File: src/rtl/qsm_readout_seq_if.sv
// Front-end read port and readout SRAM write port of the QSM readout sequencer.
interface qsm_readout_seq_if;
  logic        ext_req_o;
  logic [3:0]  ext_dim_o;
  logic [3:0]  ext_adr_o;
  logic        ext_ack_i;
  logic [15:0] ext_data_i;
  logic        mem_we_o;
  logic [6:0]  mem_addr_o;
  logic [15:0] mem_data_o;

  modport master (
    output ext_req_o, ext_dim_o, ext_adr_o, mem_we_o, mem_addr_o, mem_data_o,
    input  ext_ack_i, ext_data_i
  );

  modport slave (
    input  ext_req_o, ext_dim_o, ext_adr_o, mem_we_o, mem_addr_o, mem_data_o,
    output ext_ack_i, ext_data_i
  );
endinterface

File: src/rtl/qsm_readout_seq.sv
// Walks dim x reg space: one-cycle request to the front end, waits for ack
// with a timeout, and writes each returned word into the readout SRAM.
module qsm_readout_seq (
  input  logic       clk_i,
  input  logic       rst_i,
  input  logic       reset_i,
  input  logic       trig_i,
  input  logic [3:0] last_reg_adr_i,
  input  logic [3:0] max_dim_no_i,
  input  logic [9:0] read_delay_i,
  output logic       busy_o,
  output logic       done_o,
  output logic       err_many_o,
  output logic       err_fb_o,
  output logic [3:0] dim_count_o,
  qsm_readout_seq_if.master bus
);

  typedef enum logic [2:0] {S_IDLE, S_REQ, S_WAIT, S_STORE, S_FINISH} state_t;

  state_t      state_q, state_d;
  logic [3:0]  dim_q, dim_d;
  logic [3:0]  ridx_q, ridx_d;
  logic [9:0]  wcnt_q, wcnt_d;
  logic [3:0]  last_sh_q, last_sh_d;
  logic [3:0]  max_sh_q, max_sh_d;
  logic [9:0]  dly_sh_q, dly_sh_d;

  logic        busy_d, done_d, err_many_d, err_fb_d;
  logic [3:0]  dcnt_d;
  logic        ext_req_d;
  logic [3:0]  ext_dim_d, ext_adr_d;
  logic        mem_we_d;
  logic [6:0]  mem_addr_d;
  logic [15:0] mem_data_d;

  always_ff @(posedge clk_i) begin
    if (rst_i) begin
      state_q        <= S_IDLE;
      dim_q          <= '0;
      ridx_q         <= '0;
      wcnt_q         <= '0;
      last_sh_q      <= '0;
      max_sh_q       <= '0;
      dly_sh_q       <= '0;
      busy_o         <= 1'b0;
      done_o         <= 1'b0;
      err_many_o     <= 1'b0;
      err_fb_o       <= 1'b0;
      dim_count_o    <= '0;
      bus.ext_req_o  <= 1'b0;
      bus.ext_dim_o  <= '0;
      bus.ext_adr_o  <= '0;
      bus.mem_we_o   <= 1'b0;
      bus.mem_addr_o <= '0;
      bus.mem_data_o <= '0;
    end else begin
      state_q        <= state_d;
      dim_q          <= dim_d;
      ridx_q         <= ridx_d;
      wcnt_q         <= wcnt_d;
      last_sh_q      <= last_sh_d;
      max_sh_q       <= max_sh_d;
      dly_sh_q       <= dly_sh_d;
      busy_o         <= busy_d;
      done_o         <= done_d;
      err_many_o     <= err_many_d;
      err_fb_o       <= err_fb_d;
      dim_count_o    <= dcnt_d;
      bus.ext_req_o  <= ext_req_d;
      bus.ext_dim_o  <= ext_dim_d;
      bus.ext_adr_o  <= ext_adr_d;
      bus.mem_we_o   <= mem_we_d;
      bus.mem_addr_o <= mem_addr_d;
      bus.mem_data_o <= mem_data_d;
    end
  end

  // Outputs are computed one state ahead so ext_req_o is high exactly while
  // in REQ and mem_we_o exactly while in STORE.
  always_comb begin
    state_d    = state_q;
    dim_d      = dim_q;
    ridx_d     = ridx_q;
    wcnt_d     = wcnt_q;
    last_sh_d  = last_sh_q;
    max_sh_d   = max_sh_q;
    dly_sh_d   = dly_sh_q;
    done_d     = done_o;
    err_many_d = err_many_o;
    err_fb_d   = err_fb_o;
    dcnt_d     = dim_count_o;
    ext_req_d  = 1'b0;
    ext_dim_d  = bus.ext_dim_o;
    ext_adr_d  = bus.ext_adr_o;
    mem_we_d   = 1'b0;
    mem_addr_d = bus.mem_addr_o;
    mem_data_d = bus.mem_data_o;

    case (state_q)
      S_IDLE: begin
        if (trig_i) begin
          last_sh_d  = last_reg_adr_i;
          max_sh_d   = max_dim_no_i;
          dly_sh_d   = read_delay_i;
          done_d     = 1'b0;
          err_many_d = 1'b0;
          err_fb_d   = 1'b0;
          dcnt_d     = '0;
          dim_d      = '0;
          ridx_d     = '0;
          if (max_dim_no_i > 4'd7) err_many_d = 1'b1;
          else                     state_d    = S_REQ;
        end
      end
      S_REQ: begin
        wcnt_d  = '0;
        state_d = S_WAIT;
      end
      S_WAIT: begin
        // Ack wins over timeout, so delay=0 still accepts a first-cycle ack.
        if (bus.ext_ack_i) begin
          mem_we_d   = 1'b1;
          mem_addr_d = {dim_q[2:0], ridx_q};
          mem_data_d = bus.ext_data_i;
          state_d    = S_STORE;
        end else if (wcnt_q == dly_sh_q) begin
          err_fb_d = 1'b1;
          state_d  = S_IDLE;
        end else begin
          wcnt_d = wcnt_q + 10'd1;
        end
      end
      S_STORE: begin
        if (ridx_q < last_sh_q) begin
          ridx_d  = ridx_q + 4'd1;
          state_d = S_REQ;
        end else begin
          ridx_d = '0;
          dcnt_d = dim_q + 4'd1;
          if (dim_q == max_sh_q) begin
            state_d = S_FINISH;
          end else begin
            dim_d   = dim_q + 4'd1;
            state_d = S_REQ;
          end
        end
      end
      S_FINISH: begin
        done_d  = 1'b1;
        state_d = S_IDLE;
      end
      default: state_d = S_IDLE;
    endcase

    if (reset_i) begin
      state_d    = S_IDLE;
      done_d     = 1'b0;
      err_many_d = 1'b0;
      err_fb_d   = 1'b0;
      dcnt_d     = '0;
      mem_we_d   = 1'b0;
      mem_addr_d = bus.mem_addr_o;
      mem_data_d = bus.mem_data_o;
    end else if (state_d == S_REQ) begin
      ext_req_d = 1'b1;
      ext_dim_d = dim_d;
      ext_adr_d = ridx_d;
    end

    busy_d = (state_d != S_IDLE);
  end

endmodule

File: src/flat_wrapper.sv
// flat-port wrapper written by rule: the top's interface ports become plain ports
module qsm_readout_seq_flat 
  (clk_i, rst_i, reset_i, trig_i, last_reg_adr_i, max_dim_no_i, read_delay_i, busy_o, done_o, err_many_o, err_fb_o, dim_count_o, bus_ext_req_o, bus_ext_dim_o, bus_ext_adr_o, bus_mem_we_o, bus_mem_addr_o, bus_mem_data_o, bus_ext_ack_i, bus_ext_data_i);
  qsm_readout_seq_if bus_i ();
  input  logic clk_i;
  input  logic rst_i;
  input  logic reset_i;
  input  logic trig_i;
  input  logic [3:0] last_reg_adr_i;
  input  logic [3:0] max_dim_no_i;
  input  logic [9:0] read_delay_i;
  output logic busy_o;
  output logic done_o;
  output logic err_many_o;
  output logic err_fb_o;
  output logic [3:0] dim_count_o;
  output wire logic [$bits(bus_i.ext_req_o)-1:0] bus_ext_req_o;
  output wire logic [$bits(bus_i.ext_dim_o)-1:0] bus_ext_dim_o;
  output wire logic [$bits(bus_i.ext_adr_o)-1:0] bus_ext_adr_o;
  output wire logic [$bits(bus_i.mem_we_o)-1:0] bus_mem_we_o;
  output wire logic [$bits(bus_i.mem_addr_o)-1:0] bus_mem_addr_o;
  output wire logic [$bits(bus_i.mem_data_o)-1:0] bus_mem_data_o;
  input wire logic [$bits(bus_i.ext_ack_i)-1:0] bus_ext_ack_i;
  input wire logic [$bits(bus_i.ext_data_i)-1:0] bus_ext_data_i;
  assign bus_ext_req_o = bus_i.ext_req_o;
  assign bus_ext_dim_o = bus_i.ext_dim_o;
  assign bus_ext_adr_o = bus_i.ext_adr_o;
  assign bus_mem_we_o = bus_i.mem_we_o;
  assign bus_mem_addr_o = bus_i.mem_addr_o;
  assign bus_mem_data_o = bus_i.mem_data_o;
  assign bus_i.ext_ack_i = bus_ext_ack_i;
  assign bus_i.ext_data_i = bus_ext_data_i;
  qsm_readout_seq u_core (.clk_i(clk_i), .rst_i(rst_i), .reset_i(reset_i), .trig_i(trig_i), .last_reg_adr_i(last_reg_adr_i), .max_dim_no_i(max_dim_no_i), .read_delay_i(read_delay_i), .busy_o(busy_o), .done_o(done_o), .err_many_o(err_many_o), .err_fb_o(err_fb_o), .dim_count_o(dim_count_o), .bus(bus_i));
endmodule
File: config.mk
export PLATFORM = asap7
export DESIGN_NAME = qsm_readout_seq_flat
export DESIGN_NICKNAME = d
export VERILOG_FILES = /design/src/rtl/qsm_readout_seq_if.sv /design/src/rtl/qsm_readout_seq.sv /design/src/flat_wrapper.sv
export SDC_FILE = /design/constraint.sdc
export NUM_CORES = 1
export LEC_CHECK = 0
export ABC_CLOCK_PERIOD_IN_PS = 449
export BUFFER_PORTS_ARGS = -buffer_cell BUFx4_ASAP7_75t_R
export CAP_MARGIN = 5
export CORE_UTILIZATION = 52
export CORNER = WC
export CTS_CLUSTER_SIZE = 8
export DETAILED_ROUTE_END_ITERATION = 8
export PLACE_DENSITY = 0.79
export SYNTH_ARGS = -nofsm -noshare
export SYNTH_HDL_FRONTEND = slang
export SYNTH_SLANG_ARGS = --single-unit
File: constraint.sdc
# times in ps, capacitances in fF
create_clock -name clk_i -period 449 [get_ports clk_i]
set_clock_uncertainty 10 [all_clocks]
set_input_delay 89.8 -clock clk_i [delete_from_list [all_inputs] [get_ports clk_i]]
set_output_delay 89.8 -clock clk_i [all_outputs]
set_load 5 [all_outputs]
==> results.cfg, run 1 <==
[status]
run_status = finished, violations left
violated_checks = negative setup slack

[grt]
number_of_global_route_vias_before_repair = 4186
grt_util_all_layers = 0.0885
grt_max_degree = 42
grt_overflow = 0
grt_pass1_wl_um = 1910

[critical_path]
critPathKind = reg2reg
timing.critical_path.arrival_ps = 518
r2r_setup_slack_ps = -6
worst_setup_path_start_kind = flip-flop
worstSetupEndpoint = u_core.wcnt_q[6]
crit_fanout = 8
worst_reg2reg_path_depth = 7
crit_path_start = u_core.dly_sh_q[1]
r2r-end = u_core.wcnt_q[6]
required_ps = 512
worstReg2RegStart = u_core.dly_sh_q[1]
endpoint_kind = flip-flop

[clocking]
tritoncts = done
path_clk_slew_ps = 38
cts_max_path_buffers = 2
clock-sinks = 80
tritoncts.num_buffers = 9
hold_buffers = 0
htreeDepth = 3
cts-root-buf = BUFx4_ASAP7_75t_R
clk_latency_ps = 93

[route]
num_vias = 4413
drtPass1Iterations = 4
detail_route.iter0.violations = 104
viasPerCell = 6.91
drt-m2-wl_um = 464
routed-wl-m3_um = 554
drt.antenna.violating_nets = 0
remaining_drc_errors = 0
drt-wirelength-per-cell_um = 1.85
m4RoutedLength_um = 127
routed_wirelength_um = 1180

[cells_and_area]
fillerInstances = 574
count_of_inserted_antenna_diode_cells = 0
final_layout_size_suffix_gt1_frac = 0.480
design.final.nets = 595
layout.cells.most_common_list = BUFx4_ASAP7_75t_R, DFFHQNx1_ASAP7_75t_R, INVx1_ASAP7_75t_R
layout_area_overhead_pct = 18.0
multi_input_comb_area_um2 = 28.6
sequential_cell_area_um2 = 23.3
mostFrequentLayoutCell = BUFx4_ASAP7_75t_R
postLayoutCellArea_um2 = 71.8

[run]
timing.max_cap.violations = 0

[logic_synthesis]
postSynthCellCount = 486
syn_area_cell_um2 = 0.125
seq_area_frac_synth = 0.383
synth_async_sr_flop_share = 0
syn_area_um2 = 60.9
ys_seq_elements = 80
net_count_of_the_mapped_netlist = 525
predominant_post_synthesis_flop_cell = DFFHQNx1_ASAP7_75t_R
yosysUniqueCellTypes = 39
yosys_warnings = 1

[timing]
rsz_0062_raised_after_global_routing = true
remaining_max_slew_budget_at_the_tightest_pin = 0.539
final_min_period_over_clock_period = 1.01
final_period_minus_worst_setup_slack_ps = 455
final.hold.worst_slack_ps = 25.9
final_hold_viol_count = 0
worst_slew_pin_slew_ps = 147
fmax_ghz = 2.20
setup-violations-final = 3
slew_viol_final = 0
post-route-worst-setup-slack_ps = -6.20

[die]
die_h_um = 12.8
fp.coreArea_um2 = 113
fp-row-count = 39
die-width_um = 12.8
starting_utilization_of_the_core_area = 0.538
die_area_um2 = 164
top_level_i_o_count = 80

[power]
powerDensity_nw_per_um2 = 4700
net_switching_uw = 83.3
p_leak_uw = 1.05
p_clk_frac = 0.336
sequentialPowerShare = 0.517
power_switching_share = 0.247
combinationalPowerShare = 0.147
internal_power_uw = 253
worst_ir_drop_vdd_v = 0.00231

[place]
number_of_i_o_port_buffers = 79
gpl.final_weighted_congestion = 0.537
detailedPlacementHpwl_um = 888
placedInstanceArea_um2 = 69.0

[worst_hold_path]
hp-class = in2reg
==> sequential cells by signal, summed over array words and instances, names as in the netlist, 3 cells and up <==
register / cells
u_core.dim_q: 4
u_core.last_sh_q: 4
u_core.dim_count_o: 4
u_core.state_q: 3
u_core.dly_sh_q: 10
u_core.wcnt_q: 10
u_core.max_sh_q: 4
u_core.bus.mem_data_o: 16
u_core.bus.ext_dim_o: 4
u_core.bus.mem_addr_o: 7
u_core.bus.ext_adr_o: 4
u_core.ridx_q: 4
==> per-stage QoR <==
| step | TNS (ps) | power, µW | std cells | utilization | setup WS, ps |
|---|---|---|---|---|---|
| final | -16.7 | 338 | 639 | 0.635 | -6.20 |
| after global routing | -151 | 347 | 639 | 0.635 | -18.5 |
| after CTS | -14.6 | 338 | 632 | 0.629 | -5.58 |
| after detailed placement | -19.9 | 230 | 612 | 0.610 | -5.05 |
| after global placement | 0 | 229 | 612 | 0.610 | 3.74 |
| after floorplan | -280 | 218 | 486 | - | -41.4 |
==> what timing repair did <==
item / in CTS / in global routing
cloned: 0 / 1
endpoints found under the hold margin: 0 / 0
setup buffers: 4 / 6
pin swaps: 0 / 7
resized for setup: 0 / 5
setup endpoints to repair: 7 / 34
==> worst min-delay path by stage <==
stage                                       start                       to  cells after the start
after floorplan           u_core.bus.ext_adr_o[2]  u_core.bus.ext_adr_o[2]                      1
after global placement    u_core.bus.ext_adr_o[2]  u_core.bus.ext_adr_o[2]                      1
after detailed placement  u_core.bus.ext_adr_o[3]  u_core.bus.ext_adr_o[3]                      1
after CTS                                   rst_i         u_core.ridx_q[3]                      2
after global routing                        rst_i         u_core.ridx_q[3]                      2
final                                       rst_i         u_core.ridx_q[3]                      2
==> power groups by stage <==
stage | Combinational [µW] | Clock, µW | Sequential [µW]
3_3_place_gp | 48.3 | 0 | 181
4_1_cts | 49.1 | 115 | 174
2_1_floorplan | 36.7 | 0 | 181
5_1_grt | 51.8 | 121 | 175
3_5_place_dp | 48.7 | 0 | 181
6_report | 49.8 | 113 | 174
==> area by class of cell <==
| class | instances | share of cell area |
|---|---|---|
| multi-input cells | 262 | 0.398 |
| inverters | 66 | 0.0406 |
| clock buffers | 13 | 0.0231 |
| repair buffers | 137 | 0.178 |
| clock inverters | 3 | 0.00345 |
| well taps | 78 | 0.0317 |
| flip-flops and latches | 80 | 0.325 |
==> Yosys cell counts, types with 8 or more instances <==
master | count | share of area
AND2x2_ASAP7_75t_R | 16 | 0.023
AND3x1_ASAP7_75t_R | 15 | 0.022
BUFx2_ASAP7_75t_R | 65 | 0.078
BUFx3_ASAP7_75t_R | 8 | 0.011
NOR2x1_ASAP7_75t_R | 17 | 0.024
OA211x2_ASAP7_75t_R | 51 | 0.098
NAND2x1_ASAP7_75t_R | 24 | 0.034
DFFHQNx1_ASAP7_75t_R | 80 | 0.38
OA21x2_ASAP7_75t_R | 20 | 0.034
XOR2x2_ASAP7_75t_R | 10 | 0.026
OR3x1_ASAP7_75t_R | 31 | 0.045
AO21x1_ASAP7_75t_R | 17 | 0.024
INVx1_ASAP7_75t_R | 65 | 0.047
==> kinds of logic after synthesis <==
| kind of cell | count (synthesis) | synth area share |
|---|---|---|
| buffers and inverters | 144 | 0.148 |
| AND/OR/NAND/NOR | 126 | 0.192 |
| AO/OA/AOI/OAI | 119 | 0.232 |
| flip-flops | 80 | 0.383 |
| XOR/XNOR | 17 | 0.0450 |
==> layer usage <==
layer	vias to the layer above	global-route usage	part of all wire
M5	0	0.0296	0.032
M3	289	0.168	0.47
M1	1737	-	-
M4	48	0.0277	0.11
M7	-	0	0
M2	2339	0.209	0.39
M6	0	0	0
==> critical path: stages (launching register included) <==
cell and delay [ps]:
DFFHQNx1_ASAP7_75t_R 93, XOR2x1_ASAP7_75t_R 45, AO221x1_ASAP7_75t_R 49, OR5x1_ASAP7_75t_R 78, OA211x2_ASAP7_75t_R 63, BUFx6f_ASAP7_75t_R 38
NAND2x1_ASAP7_75t_R 19, OA211x2_ASAP7_75t_R 38
No activity file was read; power rests on OpenSTA's default activity.
==> run 2: changes to the inputs <==
Settings changed: ABC_CLOCK_PERIOD_IN_PS 449 to 553, CORE_UTILIZATION 52 to 61, PLACE_DENSITY 0.79 to 0.87, RECOVER_POWER set to 50.
Clock period 449 ps to 553 ps, I/O delays scaled along.
==> run 2 against run 1 <==
Sequential share of layout area grew 2.2 points. Clock-buffer cell count stayed put. Combinational power is 26% lower. First-iteration DRC count is 9.6% lower. Global-route usage up 0.39 points. Non-clock buffer count fell by 42. The flow now finishes without violations. Cell count decreased by 7.7%.
==> results.cfg, run 2 (synthesis gave the netlist of run 1 again) <==
[power]
worst_ir_drop_vdd_v = 0.00158
p_leak_uw = 0.951
powerDensity_nw_per_um2 = 3620

[timing]
fin_tns_setup_ps = 0
remaining_max_slew_budget_at_the_tightest_pin = 0.542
worst_slew_pin_slew_ps = 147
setup-violations-final = 0
final_min_period_over_clock_period = 0.920
final_period_minus_worst_setup_slack_ps = 509
slew_viol_final = 0
final.hold.worst_slack_ps = 39.4
fmax_ghz = 1.97
final_hold_viol_count = 0
rsz_0062_raised_after_global_routing = false

[grt]
grt_util_all_layers = 0.0924
grt_pass1_wl_um = 1770
number_of_global_route_vias_before_repair = 3790
grt_overflow = 0
grt_max_degree = 32

[critical_path]
endpoint_kind = flip-flop
worst_setup_path_start_kind = flip-flop
path_delay_family = compound AO/OA/AOI/OAI gates
worstReg2RegStart = u_core.state_q[2]
timing.critical_path.arrival_ps = 574
required_ps = 619
critical_path.cell_chain = NAND2x1 -> OR3x1 -> OA211x2 -> AOI221x1 -> BUFx2 -> AO21x1 -> OA211x2
critPathKind = reg2reg
worst_reg2reg_path_depth = 7
crit_path_start = u_core.state_q[2]
timing.critical_path.slowest_stage_cell = DFFHQNx1_ASAP7_75t_R
wp_buf_inv = 1
slowest_delay_ps = 123
r2r-end = u_core.bus.ext_dim_o[0]
crit_fanout = 8
critical-path-top-cell-by-count = OA211x2_ASAP7_75t_R
r2r_setup_slack_ps = 44

[route]
drtPass1Iterations = 3
drt.antenna.violating_nets = 0
viasPerCell = 7.04
remaining_drc_errors = 0
drt-wirelength-per-cell_um = 1.85
detail_route.iter0.violations = 94
num_vias = 4153
routed_wirelength_um = 1090

[clocking]
cts_resized = 0
path_clk_slew_ps = 58
tritoncts.num_buffers = 9
htreeDepth = 3
hold_buffers = 0
cts_max_path_buffers = 2
clk_latency_ps = 99
clock-sinks = 80
cts_setup_buffers = 0
tritoncts = done
cts-root-buf = BUFx2_ASAP7_75t_R

[cells_and_area]
layout_area_overhead_pct = 10.6
top_regs = u_core.bus.mem_data_o (16), u_core.dly_sh_q (10), u_core.wcnt_q (10)
registers.top_by_ff_count = u_core.bus.mem_data_o
design.final.nets = 553
flip_flop_count_of_the_largest_register_after_layout = 16
mostFrequentLayoutCell = DFFHQNx1_ASAP7_75t_R
count_of_inserted_antenna_diode_cells = 0
final_layout_size_suffix_gt1_frac = 0.432
layout.cells.most_common_list = DFFHQNx1_ASAP7_75t_R, BUFx4_ASAP7_75t_R, INVx1_ASAP7_75t_R

[worst_hold_path]
hp-class = in2reg
min_from = rst_i
hold-path-cell-count = 2
hold_end = u_core.ridx_q[1]

[die]
starting_utilization_of_the_core_area = 0.631
die_area_um2 = 144
fp-row-count = 36
die-width_um = 12.0
die_h_um = 12.0
fp.coreArea_um2 = 96.6
top_level_i_o_count = 80

[place]
detailedPlacementHpwl_um = 824
number_of_i_o_port_buffers = 79
gpl.final_weighted_congestion = 0.553

[status]
run_status = completed

[run]
timing.max_cap.violations = 0
## run 2: cell types whose count changed in the layout (fill, tap and decap cells not counted)
cell,change
BUFx3_ASAP7_75t_R,-3
NAND2x2_ASAP7_75t_R,-2
BUFx4_ASAP7_75t_R,-9
NAND2x1_ASAP7_75t_R,+2
BUFx2_ASAP7_75t_R,-23
BUFx6f_ASAP7_75t_R,-4
BUFx5_ASAP7_75t_R,-2
INVx3_ASAP7_75t_R,-1
BUFx24_ASAP7_75t_R,-1
## run 2: power by group
group	switching, µW	total [µW]	internal, µW
registers	2.78	142	139
logic	17.4	36.8	18.7
clock network	43.4	65.6	22.2
total	63.5	244	180
## run 2: through the flow
step	std cells	setup slack [ps]	total power, µW	cell area [µm²]	utilization
6_report	590	44.5	244	67.4	0.697
5_1_grt	590	32.7	251	67.4	0.697
2_1_floorplan	486	50.2	177	60.9	-
3_5_place_dp	575	52.7	184	66.2	0.686
3_3_place_gp	575	58.6	184	66.2	0.686
4_1_cts	590	51.5	245	67.4	0.698
## run 2: layer usage
metal | vias up | track usage | routed length (µm)
M4 | 45 | 0.0342 | 118
M3 | 261 | 0.164 | 494
M1 | 1652 | - | -
M2 | 2195 | 0.226 | 438
M7 | - | 0 | 0
M6 | 0 | 0 | 0
M5 | 0 | 0.0309 | 41
## run 2: how the worst max path moves through the flow
| stage | endpoint | slack (ps) | cells past startpoint |
|---|---|---|---|
| finish | u_core.bus.ext_dim_o[0] | 44 | 7 |
| global route | u_core.bus.ext_adr_o[0] | 33 | 7 |
| CTS | u_core.bus.ext_dim_o[0] | 52 | 7 |
| detailed placement | u_core.bus.ext_dim_o[0] | 53 | 8 |
| global placement | u_core.bus.ext_dim_o[0] | 59 | 8 |
| floorplan | u_core.wcnt_q[6] | 50 | 9 |
## run 2: cell type report
| type | count | area (µm²) |
|---|---|---|
| Inverter | 66 | 2.92 |
| Clock buffer | 13 | 1.04 |
| Multi-Input combinational cell | 262 | 28.5 |
| Tap cell | 72 | 2.10 |
| Timing Repair Buffer | 95 | 9.30 |
| Sequential cell | 80 | 23.3 |
| Clock inverter | 2 | 0.175 |
| Fill cell | 481 | 29.2 |
==> run 3: changes to the inputs <==
Settings changed: RECOVER_POWER 50 to 100.
==> run 3 against run 2 <==
Register-to-register slack got worse by 7 ps. Cell count stayed put. First-iteration DRC count rose by 8.5%. Non-clock buffer count is the same. Routed wire length unchanged. Clock-buffer cell count unchanged. Design area barely moved. Worst setup slack lost 6.7 ps. Global-route usage stayed put. Sequential share of layout area about the same. Critical endpoint is now u_core.bus.ext_adr_o[0]. Largest cell class unchanged. Largest power group unchanged.
==> results.cfg, run 3 (synthesis gave the netlist of run 1 again) <==
[status]
run_status = completed

[run]
timing.max_cap.violations = 0

[critical_path]
crit_fanout = 11
worst_reg2reg_path_depth = 6
timing.critical_path.arrival_ps = 601
timing.critical_path.slowest_stage_cell = DFFHQNx1_ASAP7_75t_R
endpoint_kind = flip-flop
r2r_setup_slack_ps = 38
critPathKind = reg2reg
required_ps = 639
critical_path.cell_chain = XOR2x1 -> AO221x1 -> OR5x1 -> OAI21x1 -> NAND2x1 -> OA211x2
r2r-end = u_core.bus.ext_adr_o[0]
slowest_delay_ps = 102
worst_setup_path_start_kind = flip-flop
worstReg2RegStart = u_core.dly_sh_q[1]

[route]
routed-wl-m3_um = 494
drt-m2-wl_um = 438
drtPass1Iterations = 3
m4RoutedLength_um = 118
routed_wirelength_um = 1090
detail_route.iter0.violations = 102
remaining_drc_errors = 0
drt.antenna.violating_nets = 0
viasPerCell = 7.03
drt-wirelength-per-cell_um = 1.85
num_vias = 4147

[clocking]
tritoncts = done
cts_resized = 0
cts_max_path_buffers = 2
tritoncts.num_buffers = 9
htreeDepth = 3
cts-root-buf = BUFx2_ASAP7_75t_R
path_clk_slew_ps = 55
clk_latency_ps = 99
hold_buffers = 0
clock-sinks = 80
cts_setup_buffers = 0

[timing]
rsz_0062_raised_after_global_routing = false
final_min_period_over_clock_period = 0.932
final_hold_viol_count = 0
slew_viol_final = 0
fmax_ghz = 1.94
remaining_max_slew_budget_at_the_tightest_pin = 0.563
post-route-worst-setup-slack_ps = 37.8
fin_tns_setup_ps = 0
final_period_minus_worst_setup_slack_ps = 515
worst_slew_pin_slew_ps = 140
setup-violations-final = 0

[die]
die_area_um2 = 144
die_h_um = 12.0
top_level_i_o_count = 80
starting_utilization_of_the_core_area = 0.631
fp.coreArea_um2 = 96.6
die-width_um = 12.0
fp-row-count = 36

[worst_hold_path]
hold-path-cell-count = 2
hp-class = in2reg
hold_end = u_core.ridx_q[3]
min_from = rst_i

[grt]
grt_util_all_layers = 0.0924
grt_overflow = 0
number_of_global_route_vias_before_repair = 3790
grt_max_degree = 32
grt_pass1_wl_um = 1770

[cells_and_area]
mostFrequentLayoutCell = DFFHQNx1_ASAP7_75t_R
final_layout_size_suffix_gt1_frac = 0.431
count_of_inserted_antenna_diode_cells = 0
postLayoutCellArea_um2 = 67.3
fillerInstances = 482
layout_area_overhead_pct = 10.5
top_regs = u_core.bus.mem_data_o (16), u_core.dly_sh_q (10), u_core.wcnt_q (10)
design.final.nets = 553
layout.cells.most_common_list = DFFHQNx1_ASAP7_75t_R, BUFx4_ASAP7_75t_R, INVx1_ASAP7_75t_R
flip_flop_count_of_the_largest_register_after_layout = 16
registers.top_by_ff_count = u_core.bus.mem_data_o

[power]
power.total_uw = 244
worst_ir_drop_vdd_v = 0.00158
power_switching_share = 0.260
net_switching_uw = 63.5
p_leak_uw = 0.951
internal_power_uw = 179
powerDensity_nw_per_um2 = 3620
p_clk_frac = 0.269
combinationalPowerShare = 0.150
sequentialPowerShare = 0.581

[place]
pre_cts_ws_ps = 52.7
placedInstanceArea_um2 = 66.2
detailedPlacementHpwl_um = 824
gpl.final_weighted_congestion = 0.553
number_of_i_o_port_buffers = 79
[run 3: changes by cell type in the layout (fill, tap and decap cells not counted)]
cell and change:
NAND2x2_ASAP7_75t_R -1, NAND2x1_ASAP7_75t_R +1
[run 3: layout make-up]
| type | instances | area [µm²] | area share |
|---|---|---|---|
| Multi-Input combinational cell | 262 | 28.4 | 0.423 |
| Sequential cell | 80 | 23.3 | 0.347 |
| Timing Repair Buffer | 95 | 9.30 | 0.138 |
| Inverter | 66 | 2.92 | 0.0433 |
| Tap cell | 72 | 2.10 | 0.0312 |
| Clock buffer | 13 | 1.04 | 0.0154 |
| Clock inverter | 2 | 0.175 | 0.00260 |
[run 3: per-stage QoR]
step,util,instances,hold slack [ps]
6_report,0.697,590,40.0
5_1_grt,0.697,590,25.4
4_1_cts,0.698,590,33.5
3_5_place_dp,0.686,575,75.2
3_3_place_gp,0.686,575,76.2
2_1_floorplan,-,486,72.6
[run 3: worst max path at each step]
stage,start,end,slack [ps],cells past startpoint
CTS,u_core.state_q[2],u_core.bus.ext_dim_o[0],52,7
global placement,bus_ext_ack_i,u_core.bus.ext_dim_o[0],59,8
finish,u_core.dly_sh_q[1],u_core.bus.ext_adr_o[0],38,6
detailed placement,bus_ext_ack_i,u_core.bus.ext_dim_o[0],53,8
floorplan,u_core.wcnt_q[1],u_core.wcnt_q[6],50,9
global route,u_core.dly_sh_q[1],u_core.bus.ext_dim_o[1],27,6
[run 3: power groups by stage]
stage	sequential [µW]	clock, µW	combinational, µW
after floorplan	147	0	29.5
after detailed placement	147	0	36.7
final	142	65.6	36.7
after global routing	142	71.0	38.3
after CTS	142	66.2	36.9
after global placement	147	0	36.5
[run 3: worst max-delay path: cells and delay by family (launching register included)]
| family | cells | cell delay, ps |
|---|---|---|
| AO/OA/AOI/OAI | 3 | 192 |
| AND/OR/NAND/NOR | 2 | 160 |
| flip-flops | 1 | 102 |
| XOR/XNOR | 1 | 47 |
[run 3: routing by layer]
metal,global-route usage,up-vias,share of wire
M4,0.0342,43,0.11
M3,0.164,275,0.45
M5,0.0309,0,0.037
M6,0,0,0
M2,0.226,2177,0.40
M7,0,-,0
M1,-,1652,-
